==> src/rtl/ahb_pkg.sv <==
// ----------------------------------------------------------------------------
// ahb_pkg
// Shared encodings and helpers for the AHB round-robin arbiter.
//   - htrans_e    : AHB HTRANS encodings (IDLE, BUSY, NONSEQ, SEQ)
//   - hburst_e    : AHB HBURST encodings (SINGLE .. INCR16)
//   - arb_state_e : arbiter states (PARK, BUS, BURST, LOCKED)
//   - burst_beats : number of beats of a burst type (1 for SINGLE/INCR)
// ----------------------------------------------------------------------------
package ahb_pkg;

    typedef enum logic [1:0] {
        HTRANS_IDLE   = 2'd0,
        HTRANS_BUSY   = 2'd1,
        HTRANS_NONSEQ = 2'd2,
        HTRANS_SEQ    = 2'd3
    } htrans_e;

    typedef enum logic [2:0] {
        HBURST_SINGLE = 3'd0,
        HBURST_INCR   = 3'd1,
        HBURST_WRAP4  = 3'd2,
        HBURST_INCR4  = 3'd3,
        HBURST_WRAP8  = 3'd4,
        HBURST_INCR8  = 3'd5,
        HBURST_WRAP16 = 3'd6,
        HBURST_INCR16 = 3'd7
    } hburst_e;

    typedef enum logic [1:0] {
        ST_PARK   = 2'd0,
        ST_BUS    = 2'd1,
        ST_BURST  = 2'd2,
        ST_LOCKED = 2'd3
    } arb_state_e;

    // Beat counter holds beats-1 of the longest fixed burst (16 -> 15).
    localparam int BEAT_W = 4;

    // Beats of a burst; undefined-length INCR counts as 1 since it is never
    // protected by the beat counter.
    function automatic logic [4:0] burst_beats(input logic [2:0] hburst);
        logic [4:0] beats;
        case (hburst)
            HBURST_WRAP4,  HBURST_INCR4:  beats = 5'd4;
            HBURST_WRAP8,  HBURST_INCR8:  beats = 5'd8;
            HBURST_WRAP16, HBURST_INCR16: beats = 5'd16;
            default:                      beats = 5'd1;
        endcase
        return beats;
    endfunction

endpackage

==> src/rtl/ahb_arbiter_rr_pick.sv <==
// ----------------------------------------------------------------------------
// rr_pick
// Combinational round-robin picker. Searches req_i starting at (ptr_i+1)
// modulo NUM_MST, wrapping, and returns the first requester as a one-hot
// vector. ptr_i itself is searched last, so the current owner only wins
// when nobody else requests.
// Ports:
//   req_i   [NUM_MST] : request vector
//   ptr_i   [MW]      : index of the last owner
//   gnt_o   [NUM_MST] : one-hot winner (all zero when no request)
//   valid_o           : at least one request present
// ----------------------------------------------------------------------------
module rr_pick #(
    parameter  int NUM_MST = 4,
    localparam int MW      = $clog2(NUM_MST)
) (
    input  logic [NUM_MST-1:0] req_i,
    input  logic [MW-1:0]      ptr_i,
    output logic [NUM_MST-1:0] gnt_o,
    output logic               valid_o
);

    // Rotating priority search; the first hit blocks all later candidates.
    always_comb begin
        logic [MW-1:0] idx_s;
        logic          hit_s;
        gnt_o   = '0;
        valid_o = 1'b0;
        for (int i = 1; i <= NUM_MST; i++) begin
            idx_s        = MW'((int'(ptr_i) + i) % NUM_MST);
            hit_s        = !valid_o && req_i[idx_s];
            gnt_o[idx_s] = gnt_o[idx_s] | hit_s;
            valid_o      = valid_o | hit_s;
        end
    end

endmodule

==> src/rtl/ahb_arbiter.sv <==
// ----------------------------------------------------------------------------
// ahb_arbiter
// Round-robin AHB-Lite bus arbiter for NUM_MST masters. Fixed-length bursts
// and locked sequences are never split; the bus parks on DEF_MST when idle.
// Optional feature macro: AHB_ARB_TIMEOUT_EN (forces re-arbitration after
// TIMEOUT idle cycles of an owner that keeps requesting while others wait).
// Ports:
//   clk, rst (async, active high)
//   req_i  [NUM_MST] : bus requests          lock_i [NUM_MST] : lock requests
//   htrans_i [2]     : HTRANS of granted master
//   hburst_i [3]     : HBURST of granted master
//   hready_i         : bus HREADY
//   grant_o [NUM_MST]: registered one-hot grant
//   hmaster_o [MW]   : owner of the current address phase
//   hmastlock_o      : current address phase is locked
// ----------------------------------------------------------------------------
module ahb_arbiter
    import ahb_pkg::*;
#(
    parameter  int NUM_MST = 4,
    parameter  int DEF_MST = 0,
    parameter  int TIMEOUT = 16,
    localparam int MW      = $clog2(NUM_MST)
) (
    input  logic               clk,
    input  logic               rst,
    input  logic [NUM_MST-1:0] req_i,
    input  logic [NUM_MST-1:0] lock_i,
    input  logic [1:0]         htrans_i,
    input  logic [2:0]         hburst_i,
    input  logic               hready_i,
    output logic [NUM_MST-1:0] grant_o,
    output logic [MW-1:0]      hmaster_o,
    output logic               hmastlock_o
);

    localparam logic [NUM_MST-1:0] DEF_OH  = NUM_MST'(1) << DEF_MST;
    localparam logic [MW-1:0]      DEF_IDX = MW'(DEF_MST);

    function automatic logic [MW-1:0] onehot_to_idx(input logic [NUM_MST-1:0] oh);
        logic [MW-1:0] idx;
        idx = '0;
        for (int i = 0; i < NUM_MST; i++) begin
            idx = idx | (oh[i] ? MW'(i) : MW'(0));
        end
        return idx;
    endfunction

    arb_state_e          state_q, state_d, fsm_state_s;
    logic [NUM_MST-1:0]  grant_q, grant_d;
    logic [MW-1:0]       ptr_q, ptr_d;
    logic [BEAT_W-1:0]   beat_cnt_q, beat_cnt_d, fsm_beat_s, trk_cnt_s;
    logic [MW-1:0]       hmaster_q;
    logic                hmastlock_q;

    logic [NUM_MST-1:0]  pick_gnt_s;
    logic                pick_valid_s;
    logic                rearb_s;
    logic                timeout_hit_s;
    logic [MW-1:0]       grant_idx_s;
    logic                own_req_s;
    logic                own_lock_s;
    logic [4:0]          beats_s;
    logic                fixed_burst_s;
    logic [BEAT_W-1:0]   beat_load_s;

    // ptr_q is the last real owner; outside PARK it is the current owner.
    assign own_req_s     = req_i[ptr_q];
    assign own_lock_s    = lock_i[ptr_q];
    assign grant_idx_s   = onehot_to_idx(grant_q);
    assign beats_s       = burst_beats(hburst_i);
    assign fixed_burst_s = (beats_s != 5'd1);
    assign beat_load_s   = BEAT_W'(beats_s - 5'd1);

    rr_pick #(
        .NUM_MST (NUM_MST)
    ) u_rr_pick (
        .req_i   (req_i),
        .ptr_i   (ptr_q),
        .gnt_o   (pick_gnt_s),
        .valid_o (pick_valid_s)
    );

    // Beat counter value after an accepted transfer; this tracking runs in
    // every owned state so a burst started under lock is still protected.
    always_comb begin
        trk_cnt_s = beat_cnt_q;
        case (htrans_i)
            HTRANS_SEQ:    trk_cnt_s = (beat_cnt_q != 4'd0) ? (beat_cnt_q - 4'd1) : 4'd0;
            HTRANS_BUSY:   trk_cnt_s = beat_cnt_q;
            HTRANS_NONSEQ: trk_cnt_s = fixed_burst_s ? beat_load_s : 4'd0;
            HTRANS_IDLE:   trk_cnt_s = 4'd0;
            default:       trk_cnt_s = 4'd0;
        endcase
    end

`ifdef AHB_ARB_TIMEOUT_EN
    localparam int TO_W = $clog2(TIMEOUT + 1);

    logic [TO_W-1:0] to_cnt_q, to_cnt_d;
    logic            to_qual_s;

    // Owner idles on the bus while holding it and someone else is waiting.
    assign to_qual_s     = (state_q == ST_BUS) && (htrans_i == HTRANS_IDLE)
                           && own_req_s && (|(req_i & ~grant_q));
    assign timeout_hit_s = hready_i && to_qual_s && (to_cnt_q == TO_W'(TIMEOUT - 1));

    // Idle-owner counter: counts qualifying accepted cycles, clears otherwise.
    always_comb begin
        if (!hready_i) begin
            to_cnt_d = to_cnt_q;
        end else if (!to_qual_s || timeout_hit_s) begin
            to_cnt_d = '0;
        end else begin
            to_cnt_d = to_cnt_q + TO_W'(1);
        end
    end

    // Idle-owner counter register.
    always_ff @(posedge clk or posedge rst) begin
        if (rst) begin
            to_cnt_q <= '0;
        end else begin
            to_cnt_q <= to_cnt_d;
        end
    end
`else
    logic unused_timeout_s;

    assign timeout_hit_s    = 1'b0;
    assign unused_timeout_s = (TIMEOUT > 0);
`endif

    // FSM next state: decides whether this accepted cycle may re-arbitrate.
    always_comb begin
        fsm_state_s = state_q;
        fsm_beat_s  = beat_cnt_q;
        rearb_s     = 1'b0;
        if (hready_i) begin
            case (state_q)
                ST_PARK: begin
                    rearb_s = pick_valid_s;
                end
                ST_BUS, ST_BURST, ST_LOCKED: begin
                    fsm_beat_s = trk_cnt_s;
                    if (own_lock_s) begin
                        // Lock wins over a simultaneous burst start.
                        fsm_state_s = ST_LOCKED;
                    end else if (trk_cnt_s != 4'd0) begin
                        fsm_state_s = ST_BURST;
                    end else if ((state_q == ST_BURST) && (htrans_i == HTRANS_SEQ)) begin
                        // Last beat accepted: everyone may compete again.
                        rearb_s = 1'b1;
                    end else if (!own_req_s || timeout_hit_s) begin
                        rearb_s = 1'b1;
                    end else begin
                        fsm_state_s = ST_BUS;
                    end
                end
                default: begin
                    fsm_state_s = ST_PARK;
                    fsm_beat_s  = 4'd0;
                end
            endcase
        end else begin
            fsm_state_s = state_q;
        end
    end

    // Grant/pointer resolution: apply the picker result on re-arbitration.
    always_comb begin
        state_d    = fsm_state_s;
        beat_cnt_d = fsm_beat_s;
        grant_d    = grant_q;
        ptr_d      = ptr_q;
        if (rearb_s && pick_valid_s) begin
            state_d = ST_BUS;
            grant_d = pick_gnt_s;
            ptr_d   = onehot_to_idx(pick_gnt_s);
        end else if (rearb_s || (fsm_state_s == ST_PARK)) begin
            state_d = ST_PARK;
            grant_d = DEF_OH;
        end else begin
            grant_d = grant_q;
        end
    end

    // Arbiter state registers.
    always_ff @(posedge clk or posedge rst) begin
        if (rst) begin
            state_q    <= ST_PARK;
            grant_q    <= DEF_OH;
            ptr_q      <= DEF_IDX;
            beat_cnt_q <= 4'd0;
        end else begin
            state_q    <= state_d;
            grant_q    <= grant_d;
            ptr_q      <= ptr_d;
            beat_cnt_q <= beat_cnt_d;
        end
    end

    // Address-phase owner: follows the grant one accepted cycle later.
    always_ff @(posedge clk or posedge rst) begin
        if (rst) begin
            hmaster_q   <= DEF_IDX;
            hmastlock_q <= 1'b0;
        end else if (hready_i) begin
            hmaster_q   <= grant_idx_s;
            hmastlock_q <= lock_i[grant_idx_s];
        end else begin
            hmaster_q   <= hmaster_q;
            hmastlock_q <= hmastlock_q;
        end
    end

    assign grant_o     = grant_q;
    assign hmaster_o   = hmaster_q;
    assign hmastlock_o = hmastlock_q;

endmodule

==> config.mk <==
export PLATFORM = ihp-sg13g2
export DESIGN_NAME = ahb_arbiter
export DESIGN_NICKNAME = d
export VERILOG_FILES = /design/src/rtl/ahb_pkg.sv /design/src/rtl/ahb_arbiter_rr_pick.sv /design/src/rtl/ahb_arbiter.sv
export SDC_FILE = /design/constraint.sdc
export NUM_CORES = 1
export LEC_CHECK = 0
export BUFFER_PORTS_ARGS = -buffer_cell sg13g2_buf_2
export CORE_MARGIN = 22
export CORE_UTILIZATION = 45
export CTS_BUF_LIST = sg13g2_buf_8
export DETAILED_ROUTE_END_ITERATION = 8
export PLACE_DENSITY = 0.67
export SLEW_MARGIN = 0
export SYNTH_ARGS = -nofsm -noshare
export SYNTH_HDL_FRONTEND = slang
export SYNTH_HIERARCHICAL = 1
export SYNTH_SLANG_ARGS = --single-unit
==> constraint.sdc <==
create_clock -name clk -period 1.4 [get_ports clk]
set_input_delay 0.07 -clock clk [delete_from_list [all_inputs] [get_ports clk]]
set_output_delay 0.07 -clock clk [all_outputs]
set_load 0.02 [all_outputs]
==> impl_metrics.py, run 1 <==
metrics = {
    "place": {
        "place.gp.congestion": 0.501,
        "hpwlAfterDp_um": 2910,
        "post_dp_cell_area_um2": 2090,
        "portBuffers": 21,
        "post-place-cells": 162,
    },
    "setup_path": {
        "critPathArrivalTime_ns": 1.27,
        "worstPathMaxFanout": 6,
        "crit_path_end_kind": "register",
        "critPathLaunch": "ptr_q[0]",
        "timing.rr.start": "ptr_q[0]",
        "cp.required_ns": 1.42,
        "crit_end": "ptr_q[0]",
        "critical_path_class": "register to register",
        "regToRegSetupSlack_ns": 0.14,
        "setup.worst_path.start_class": "register",
        "worst-r2r-cell-count": 6,
        "r2r-end": "ptr_q[0]",
    },
    "timing": {
        "drv_fanout": 0,
        "hold_viol": 0,
        "drv_slew": 0,
        "setup_tns_ns": 0,
        "rsz0062_at_grt": "no",
        "tightest_slew_ns": 0.401,
        "fmax_mhz": 795,
        "slew_headroom_pct": 84.0,
        "clock-skew-final_ns": 0.00305,
        "fin_crit_sh_pct": 89.8,
        "finalCriticalPeriod_ns": 1.26,
        "setup_viol": 0,
    },
    "route": {
        "drtAntennaViolNets": 0,
        "wl_metal3_um": 1440,
        "wl_um": 3600,
        "post-route-drc-count": 0,
        "metal4WireLength_um": 97,
        "wl_metal2_um": 2070,
        "vias_per_cell": 6.02,
        "drtIter0Drc": 97,
        "vias": 1012,
        "routedWlPerCell_um": 21.5,
        "drt_pre_antenna_iters": 4,
    },
    "worst_hold_path": {
        "whs_path_depth": 3,
        "hp-class": "primary input to register",
    },
    "final_layout": {
        "layout.nets": 185,
        "syn2layout_area_growth_pct": 17.4,
        "n_antenna_cell": 0,
        "final_cell_mix": "o21ai_1, buf_2, a21oi_1, dfrbpq_1",
        "final_common_cell": "o21ai_1",
        "drive_above_1_share_pct": 17.3,
        "final_area_um2": 2210,
        "fin_cells": 168,
    },
    "cts": {
        "cts_resized": 0,
        "postCtsSetupRepairBufs": 0,
        "htreeDepth": 2,
        "cts.path.max_buffers": 2,
        "cts.sinks": 15,
        "cts_tree": "built",
        "holdBufCountCts": 0,
        "clockRootBuffer": "buf_8",
        "cts-buffers-inserted": 5,
        "clk_pin_slew_ns": 0.02,
        "clkLatencyLatePin_ns": 0.14,
    },
    "job": {
        "maxCapViolCount": 0,
    },
    "synthesis": {
        "synth-compound-area-share_pct": 22.0,
        "synth_cells": 138,
        "synth_area_leader_cell": "dfrbpq_1",
        "synth-simple-area-share_pct": 26.1,
        "synth.mux.area_fraction_pct": 7.80,
        "synth_area_leaders": "dfrbpq_1, o21ai_1, a21oi_1",
        "avgSynthCellArea_um2": 13.6,
        "synth.net_count": 154,
        "synth_comb_area_leader": "simple AND/OR/NAND/NOR gates",
        "synth-seq-cells": 15,
        "yosysTopAreaCellShare_pct": 39.0,
        "synth_xor_area_share_pct": 0,
        "syn_area_um2": 1880,
        "ys_seq_area_share_pct": 39.0,
        "ys_warn_count": 4,
        "ys_types": 23,
    },
    "die": {
        "core_region_area_um2": 3890,
        "die-width_um": 109,
        "taps": 0,
        "initial_core_util_pct": 48.4,
        "pin_count": 23,
        "dieHeight_um": 109,
        "rows": 16,
        "die_area_um2": 11800,
    },
    "power": {
        "total_power_w": 0.00191,
        "ir_drop_uv": 5930,
        "p_per_area_nw_per_um2": 865,
        "p_leak_nw": 116,
    },
    "global_route": {
        "overflow": 0,
        "grt_pass1_wl_um": 6110,
        "grt_start_max_net_pins": 9,
        "antenna_found_initial": 0,
        "grt_pass1_vias": 1071,
        "grt_use_total_pct": 4.59,
    },
    "run_status": {
        "run_status": "completed",
    },
}
-- registers in the layout, indices dropped and copies added, names as in the netlist --
signal,cells
grant_o,4
hmastlock_o,1
beat_cnt_q,4
ptr_q,2
state_q,2
hmaster_o,2
-- area by class of cell --
type                    instances  area (µm²)
fillers                       226        1680
multi-input cells             108        1050
flip-flops and latches         15         735
repair buffers                 28         241
clock buffers                   5         118
inverters                      11        59.9
clock inverters                 1        5.44
-- metrics by stage --
stage | utilization, % | worst slack (ns) | hold slack, ns
after CTS | 56.9 | 0.142 | 0.117
final | 56.9 | 0.142 | 0.123
after global placement | 53.7 | 0.153 | 0.265
after detailed placement | 53.7 | 0.149 | 0.266
after global routing | 56.9 | 0.0206 | 0.132
after floorplan | - | 0.103 | 0.167
-- cell families after synthesis --
group	count (synthesis)
compound gates	44
buf+inv	15
flops	15
mux	7
simple gates	57
-- layer usage --
metal   part of all wire, %  global-route usage (%)  vias up
Metal1                    -                       -      548
Metal2                   57                    12.5      442
Metal3                   40                    6.65       22
Metal4                  2.7                       0        0
Metal5                    0                       0        -
-- where the power goes --
group          switching, W  total (W)  internal [W]
Clock              0.000121   0.000385      0.000264
Combinational      0.000324   0.000624      0.000299
Sequential         0.000106   0.000905      0.000799
Total              0.000551    0.00191       0.00136
-- critical path, cell delays in order (launching register included) --
cell      delay [ns]
dfrbpq_1        0.24
mux2_1          0.20
nand2b_1        0.11
a221oi_1        0.19
nor2_1          0.06
or2_1           0.18
mux2_1          0.16
-- cells in the mapped netlist --
| cell type | n |
|---|---|
| inv_1 | 11 |
| nand2b_1 | 10 |
| a221oi_1 | 1 |
| and3_1 | 1 |
| nor3_1 | 1 |
| nand2_1 | 12 |
| nand3_1 | 6 |
| buf_4 | 1 |
| a21oi_2 | 1 |
| mux4_1 | 1 |
| a21oi_1 | 15 |
| dfrbpq_1 | 15 |
| nor2_2 | 2 |
| nor2b_1 | 5 |
| o21ai_1 | 25 |
| buf_1 | 3 |
| nand4_1 | 1 |
| mux2_1 | 6 |
| nand3b_1 | 2 |
| or2_1 | 4 |
| nor2_1 | 11 |
| a22oi_1 | 2 |
| and2_1 | 2 |
-- worst min path at each step --
| stage | startpoint | endpoint | slack [ns] |
|---|---|---|---|
| finish | hburst_i[1] | beat_cnt_q[3] | 0.12 |
| detailed placement | hburst_i[1] | beat_cnt_q[3] | 0.27 |
| floorplan | htrans_i[1] | beat_cnt_q[0] | 0.17 |
| global placement | hburst_i[1] | beat_cnt_q[3] | 0.26 |
| CTS | hburst_i[1] | beat_cnt_q[3] | 0.12 |
| global route | hburst_i[1] | beat_cnt_q[3] | 0.13 |
Note: power is estimated with default switching activity, not from simulation.
==> run 2, diff against run 1 <==
--- a/config.mk
+++ b/config.mk
@@ -10,9 +10,8 @@
 export CORE_UTILIZATION = 45
 export CTS_BUF_LIST = sg13g2_buf_8
 export DETAILED_ROUTE_END_ITERATION = 8
-export PLACE_DENSITY = 0.67
+export PLACE_DENSITY = 0.68
 export SLEW_MARGIN = 0
 export SYNTH_ARGS = -nofsm -noshare
 export SYNTH_HDL_FRONTEND = slang
-export SYNTH_HIERARCHICAL = 1
 export SYNTH_SLANG_ARGS = --single-unit
==> run 2 against run 1 <==
- critical path depth is the same
- register-to-register slack lost 0.09 ns
- worst hold slack gained 0.056 ns
- area after synthesis shrank 1.5%
- combinational power grew 14%
- largest cell class unchanged
- worst setup slack lost 0.085 ns
- clock power shrank 1%
- core utilization is essentially flat
- total power grew 7.0%
- critical endpoint unchanged
- non-clock buffer count is the same
- synthesized cell count shrank 5.8%
- highest routed layer unchanged
==> impl_metrics.py, run 2 <==
metrics = {
    "timing": {
        "setup_viol": 0,
        "slew_headroom_pct": 86.5,
        "drv_fanout": 0,
        "worst_hold_slack_ns": 0.179,
        "hold_viol": 0,
        "drv_slew": 0,
        "tightest_slew_ns": 0.338,
        "clock-skew-final_ns": 0.00176,
        "finalCriticalPeriod_ns": 1.34,
        "fin_crit_sh_pct": 95.9,
        "fmax_mhz": 745,
    },
    "worst_hold_path": {
        "hp-class": "primary input to register",
    },
    "route": {
        "vias_per_cell": 6.49,
        "drtAntennaViolNets": 0,
        "metal4WireLength_um": 159,
        "post-route-drc-count": 0,
        "vias": 1038,
        "routedWlPerCell_um": 23.8,
        "wl_metal2_um": 2070,
        "wl_metal3_um": 1590,
        "wl_um": 3810,
        "drt_pre_antenna_iters": 4,
        "drtIter0Drc": 59,
    },
    "job": {
        "maxCapViolCount": 0,
    },
    "synthesis": {
        "synth.net_count": 146,
        "synth_area_leaders": "dfrbpq_1, o21ai_1, a21oi_1",
        "ys.flop_type": "dfrbpq_1",
        "yosysTopAreaCellShare_pct": 39.6,
        "synth-seq-cells": 15,
        "avgSynthCellArea_um2": 14.3,
        "syn_area_um2": 1850,
        "ys_warn_count": 1,
        "yosys-top-cells-count": "o21ai_1, dfrbpq_1, inv_1, nand2_1, a21oi_1",
        "synth_area_leader_cell": "dfrbpq_1",
        "synth_most_common_cell": "o21ai_1",
        "ys_types": 23,
        "synth_cells": 130,
        "ys_seq_area_share_pct": 39.6,
    },
    "global_route": {
        "grt_pass1_wl_um": 6330,
        "grt_use_total_pct": 4.73,
        "grt_pass1_vias": 1008,
        "overflow": 0,
        "antenna_found_initial": 0,
        "grt_start_max_net_pins": 9,
    },
    "final_layout": {
        "num-fill-cells": 226,
        "drive_above_1_share_pct": 17.5,
        "n_antenna_cell": 0,
        "syn2layout_area_growth_pct": 18.4,
        "layout.nets": 177,
        "final_common_cell": "buf_2",
        "final_cell_mix": "buf_2, o21ai_1, inv_1, dfrbpq_1, nand2_1",
    },
    "cts": {
        "clockRootBuffer": "buf_8",
        "cts-buffers-inserted": 5,
        "cts.path.max_buffers": 2,
        "htreeDepth": 2,
        "holdBufCountCts": 0,
        "clkLatencyLatePin_ns": 0.14,
        "cts.sinks": 15,
        "clk_pin_slew_ns": 0.02,
        "cts_tree": "built",
    },
    "die": {
        "taps": 0,
        "core_region_area_um2": 3860,
        "pin_count": 23,
        "die-width_um": 108,
        "initial_core_util_pct": 48.0,
        "die_area_um2": 11700,
        "rows": 16,
        "dieHeight_um": 108,
    },
    "setup_path": {
        "critical_path_class": "register to register",
        "worstPathMaxFanout": 7,
        "slowest_delay_ns": 0.24,
        "critPathArrivalTime_ns": 1.36,
        "crit_path_end_kind": "register",
        "crit_chain": "nand2b_1 > a221oi_1 > nand4_1 > o21ai_1 > buf_2 > mux2_1",
        "cp_slowest_cell": "dfrbpq_1",
        "setup.worst_path.start_class": "register",
        "cp.required_ns": 1.42,
    },
    "power": {
        "p_per_area_nw_per_um2": 933,
        "total_power_w": 0.00205,
        "ir_drop_uv": 8930,
        "p_leak_nw": 114,
    },
    "place": {
        "place.gp.congestion": 0.485,
        "portBuffers": 21,
        "hpwlAfterDp_um": 3000,
    },
    "run_status": {
        "run_status": "completed",
    },
}
[run 2: changes by cell type after synthesis, sizes merged, moves of 3 or more]
cell,delta
a21o,+6
a21oi,-4
a221oi,+4
and2,+3
inv,+3
nand2b,-6
nand3,-5
nor2,-4
o21ai,-9
[run 2: power by group]
| part | internal [W] | switching [W] |
|---|---|---|
| clock network | 0.000264 | 0.000117 |
| logic | 0.000338 | 0.000373 |
| registers | 0.000832 | 0.000123 |
| total | 0.00143 | 0.000613 |
[run 2: cell families after synthesis]
| logic type | Yosys count | share of synthesized area [%] |
|---|---|---|
| flops | 15 | 39.6 |
| mux | 7 | 9.00 |
| simple gates | 48 | 22.1 |
| buf+inv | 18 | 5.77 |
| compound gates | 42 | 23.5 |
[run 2: final cells by class]
class	instances	area [µm²]	share of cell area (%)
clock buffer	5	118	5.37
clock inverter	1	5.44	0.248
inverter	14	76.2	3.47
multi-input combinational	97	1020	46.4
sequential	15	735	33.5
timing repair buffer	28	243	11.1
[run 2: timing repair]
item / CTS / global route
endpoints found under the setup margin: 0 / 3
endpoints found under the hold margin: 0 / 0
resized for setup: 0 / 1
setup buffers: 0 / 1
[run 2: worst paths after layout]
kind / start / endpoint / slack (ns) / cells past startpoint
hold / removal: hburst_i[1] / beat_cnt_q[3] / 0.18 / 3
max in group asynchronous: rst / hmaster_o[1] / 0.81 / 3
setup reg to reg: beat_cnt_q[0] / ptr_q[0] / 0.06 / 6
setup / recovery: beat_cnt_q[0] / ptr_q[0] / 0.06 / 6
hold reg to reg: hmaster_o[0] / hmaster_o[0] / 0.30 / 2
min in group asynchronous: rst / grant_o[3] / 0.30 / 2
[run 2: critical path, delay by kind of cell (launching register included)]
kind / cells / cell delay (ns)
AO/OA/AOI/OAI: 2 / 0.35
buffers and inverters: 1 / 0.15
flip-flops: 1 / 0.24
multiplexers: 1 / 0.17
AND/OR/NAND/NOR: 2 / 0.31
[run 2: per-layer routing]
layer	share of wire, %	up-vias	GRT usage (%)
Metal5	0	-	0
Metal4	4.2	0	0
Metal3	42	38	7.01
Metal2	54	463	12.7
Metal1	-	537	-
[run 2: metrics by stage]
stage / utilization [%] / area, µm² / worst slack, ns / instances / setup TNS, ns
global route: 56.9 / 2200 / -0.000368 / 160 / -0.000368
global placement: 53.3 / 2060 / 0.118 / 153 / 0
detailed placement: 53.3 / 2060 / 0.104 / 153 / 0
CTS: 56.5 / 2180 / 0.0917 / 159 / 0
floorplan: - / 1850 / 0.196 / 130 / 0
finish: 56.9 / 2200 / 0.0572 / 160 / 0
==> run 3, diff against run 2 <==
==> constraint.sdc (replaced) <==
create_clock -name clk -period 1.4 [get_ports clk]
set_input_delay 0 -clock clk [delete_from_list [all_inputs] [get_ports clk]]
set_output_delay 0 -clock clk [all_outputs]
set_load 0.02 [all_outputs]
==> run 3 against run 2 <==
- sequential share of layout area rose by 0.083 points
- worst setup slack improved by 0.056 ns
- sequential power fell by 0.8%
- largest cell class unchanged
- largest power group unchanged
- count of clock-buffer cells in the layout did not move
- register-to-register slack improved by 0.06 ns
- first-iteration DRC count rose by 17%
- global-route usage fell by 0.32 points
- clock skew barely moved
==> impl_metrics.py, run 3 (synthesized netlist as in run 2, its figures left out) <==
metrics = {
    "job": {
        "maxCapViolCount": 0,
    },
    "setup_path": {
        "cp.required_ns": 1.42,
        "crit_path_end_kind": "register",
        "critical_path_class": "register to register",
        "setup.worst_path.start_class": "register",
        "worstPathMaxFanout": 7,
        "critPathArrivalTime_ns": 1.30,
    },
    "route": {
        "drt_pre_antenna_iters": 4,
        "vias_per_cell": 6.11,
        "vias": 977,
        "wl_um": 3560,
        "drtIter0Drc": 69,
        "drtAntennaViolNets": 0,
        "post-route-drc-count": 0,
        "routedWlPerCell_um": 22.3,
    },
    "power": {
        "p_leak_nw": 113,
        "ir_drop_uv": 6110,
        "total_power_w": 0.00203,
        "p_per_area_nw_per_um2": 928,
    },
    "timing": {
        "drv_fanout": 0,
        "slew_headroom_pct": 85.4,
        "hold_viol": 0,
        "setup_tns_ns": 0,
        "tightest_slew_ns": 0.366,
        "drv_slew": 0,
        "setup_viol": 0,
        "fmax_mhz": 777,
        "clock-skew-final_ns": 0.00130,
        "fin_crit_sh_pct": 91.9,
        "finalCriticalPeriod_ns": 1.29,
    },
    "cts": {
        "clockRootBuffer": "buf_8",
        "htreeDepth": 2,
        "cts-buffers-inserted": 5,
        "cts_tree": "built",
        "cts.path.max_buffers": 2,
        "clk_pin_slew_ns": 0.02,
        "cts.sinks": 15,
        "clkLatencyLatePin_ns": 0.14,
    },
    "global_route": {
        "grt.busiest_layer": "Metal2",
        "grt_start_max_net_pins": 9,
        "grt_pass1_wl_um": 5820,
        "antenna_found_initial": 0,
        "metal4_usage_pct": 0,
        "use_metal3_pct": 6.74,
        "grt_pass1_vias": 974,
        "overflow": 0,
        "grt_use_total_pct": 4.41,
        "grt_use_metal2_pct": 11.5,
    },
    "final_layout": {
        "drive_above_1_share_pct": 16.9,
        "post-route-util_pct": 56.7,
        "num-fill-cells": 234,
        "syn2layout_area_growth_pct": 18.1,
        "n_antenna_cell": 0,
        "layout.nets": 177,
        "final_common_cell": "buf_2",
        "final_cell_mix": "buf_2, o21ai_1, inv_1, dfrbpq_1, nand2_1",
        "final_area_um2": 2190,
    },
    "die": {
        "dieHeight_um": 108,
        "die_area_um2": 11700,
        "initial_core_util_pct": 48.0,
        "die-width_um": 108,
        "rows": 16,
        "pin_count": 23,
        "core_region_area_um2": 3860,
        "taps": 0,
    },
    "run_status": {
        "run_status": "completed",
    },
    "place": {
        "hpwlAfterDp_um": 2780,
        "post_dp_cell_area_um2": 2050,
        "portBuffers": 21,
        "place.gp.congestion": 0.485,
    },
    "worst_hold_path": {
        "hp-class": "primary input to register",
    },
}
[run 3: cell count changes in the layout (fill, tap and decap cells not counted)]
cell     delta
a21oi_1     +1
a21oi_2     -1
[run 3: worst paths after layout]
| path | startpoint | to | slack, ns | cells after the start |
|---|---|---|---|---|
| max in group asynchronous | rst | state_q[0] | 0.87 | 3 |
| hold reg to reg | hmaster_o[1] | hmaster_o[1] | 0.29 | 2 |
| setup reg to reg | beat_cnt_q[0] | ptr_q[1] | 0.11 | 6 |
| hold / removal | hburst_i[1] | beat_cnt_q[3] | 0.09 | 3 |
| setup / recovery | beat_cnt_q[0] | ptr_q[1] | 0.11 | 6 |
| min in group asynchronous | rst | grant_o[2] | 0.24 | 2 |
[run 3: per-stage QoR]
| stage | setup WS [ns] | hold slack, ns | cells |
|---|---|---|---|
| final | 0.113 | 0.0872 | 160 |
| after global placement | 0.114 | 0.233 | 152 |
| after CTS | 0.0707 | 0.0803 | 158 |
| after detailed placement | 0.0854 | 0.225 | 152 |
| after floorplan | 0.196 | 0.142 | 130 |
| after global routing | -0.00470 | 0.117 | 160 |
[run 3: cell type report]
type / instances / area, µm² / share of cell area (%)
Sequential cell: 15 / 735 / 33.6
Multi-Input combinational cell: 97 / 1010 / 46.2
Inverter: 14 / 76.2 / 3.48
Clock inverter: 1 / 5.44 / 0.249
Clock buffer: 5 / 118 / 5.39
Timing Repair Buffer: 28 / 243 / 11.1
[run 3: worst max-delay path: stages, from the launching register on]
cell      delay, ns
dfrbpq_1       0.22
nand2b_1       0.11
a221oi_1       0.22
nand4_1        0.20
o21ai_1        0.13
buf_2          0.13
mux2_1         0.17
[run 3: what timing repair did]
| action | in CTS | in global routing |
|---|---|---|
| setup endpoints to repair | 0 | 5 |
| setup buffers | 0 | 2 |
| hold buffers | 0 | 0 |
| hold endpoints to repair | 0 | 0 |
| gates resized for setup | 0 | 1 |
[run 3: per-layer routing]
layer / wire length (µm) / part of all wire [%]
Metal3: 1550 / 44
Metal5: 0 / 0
Metal4: 88 / 2.5
Metal2: 1920 / 54
[run 3: where the power goes]
part / switching, W / internal, W / total (W)
logic: 0.000365 / 0.000337 / 0.000702
clock network: 0.000118 / 0.000264 / 0.000383
registers: 0.000115 / 0.000832 / 0.000947
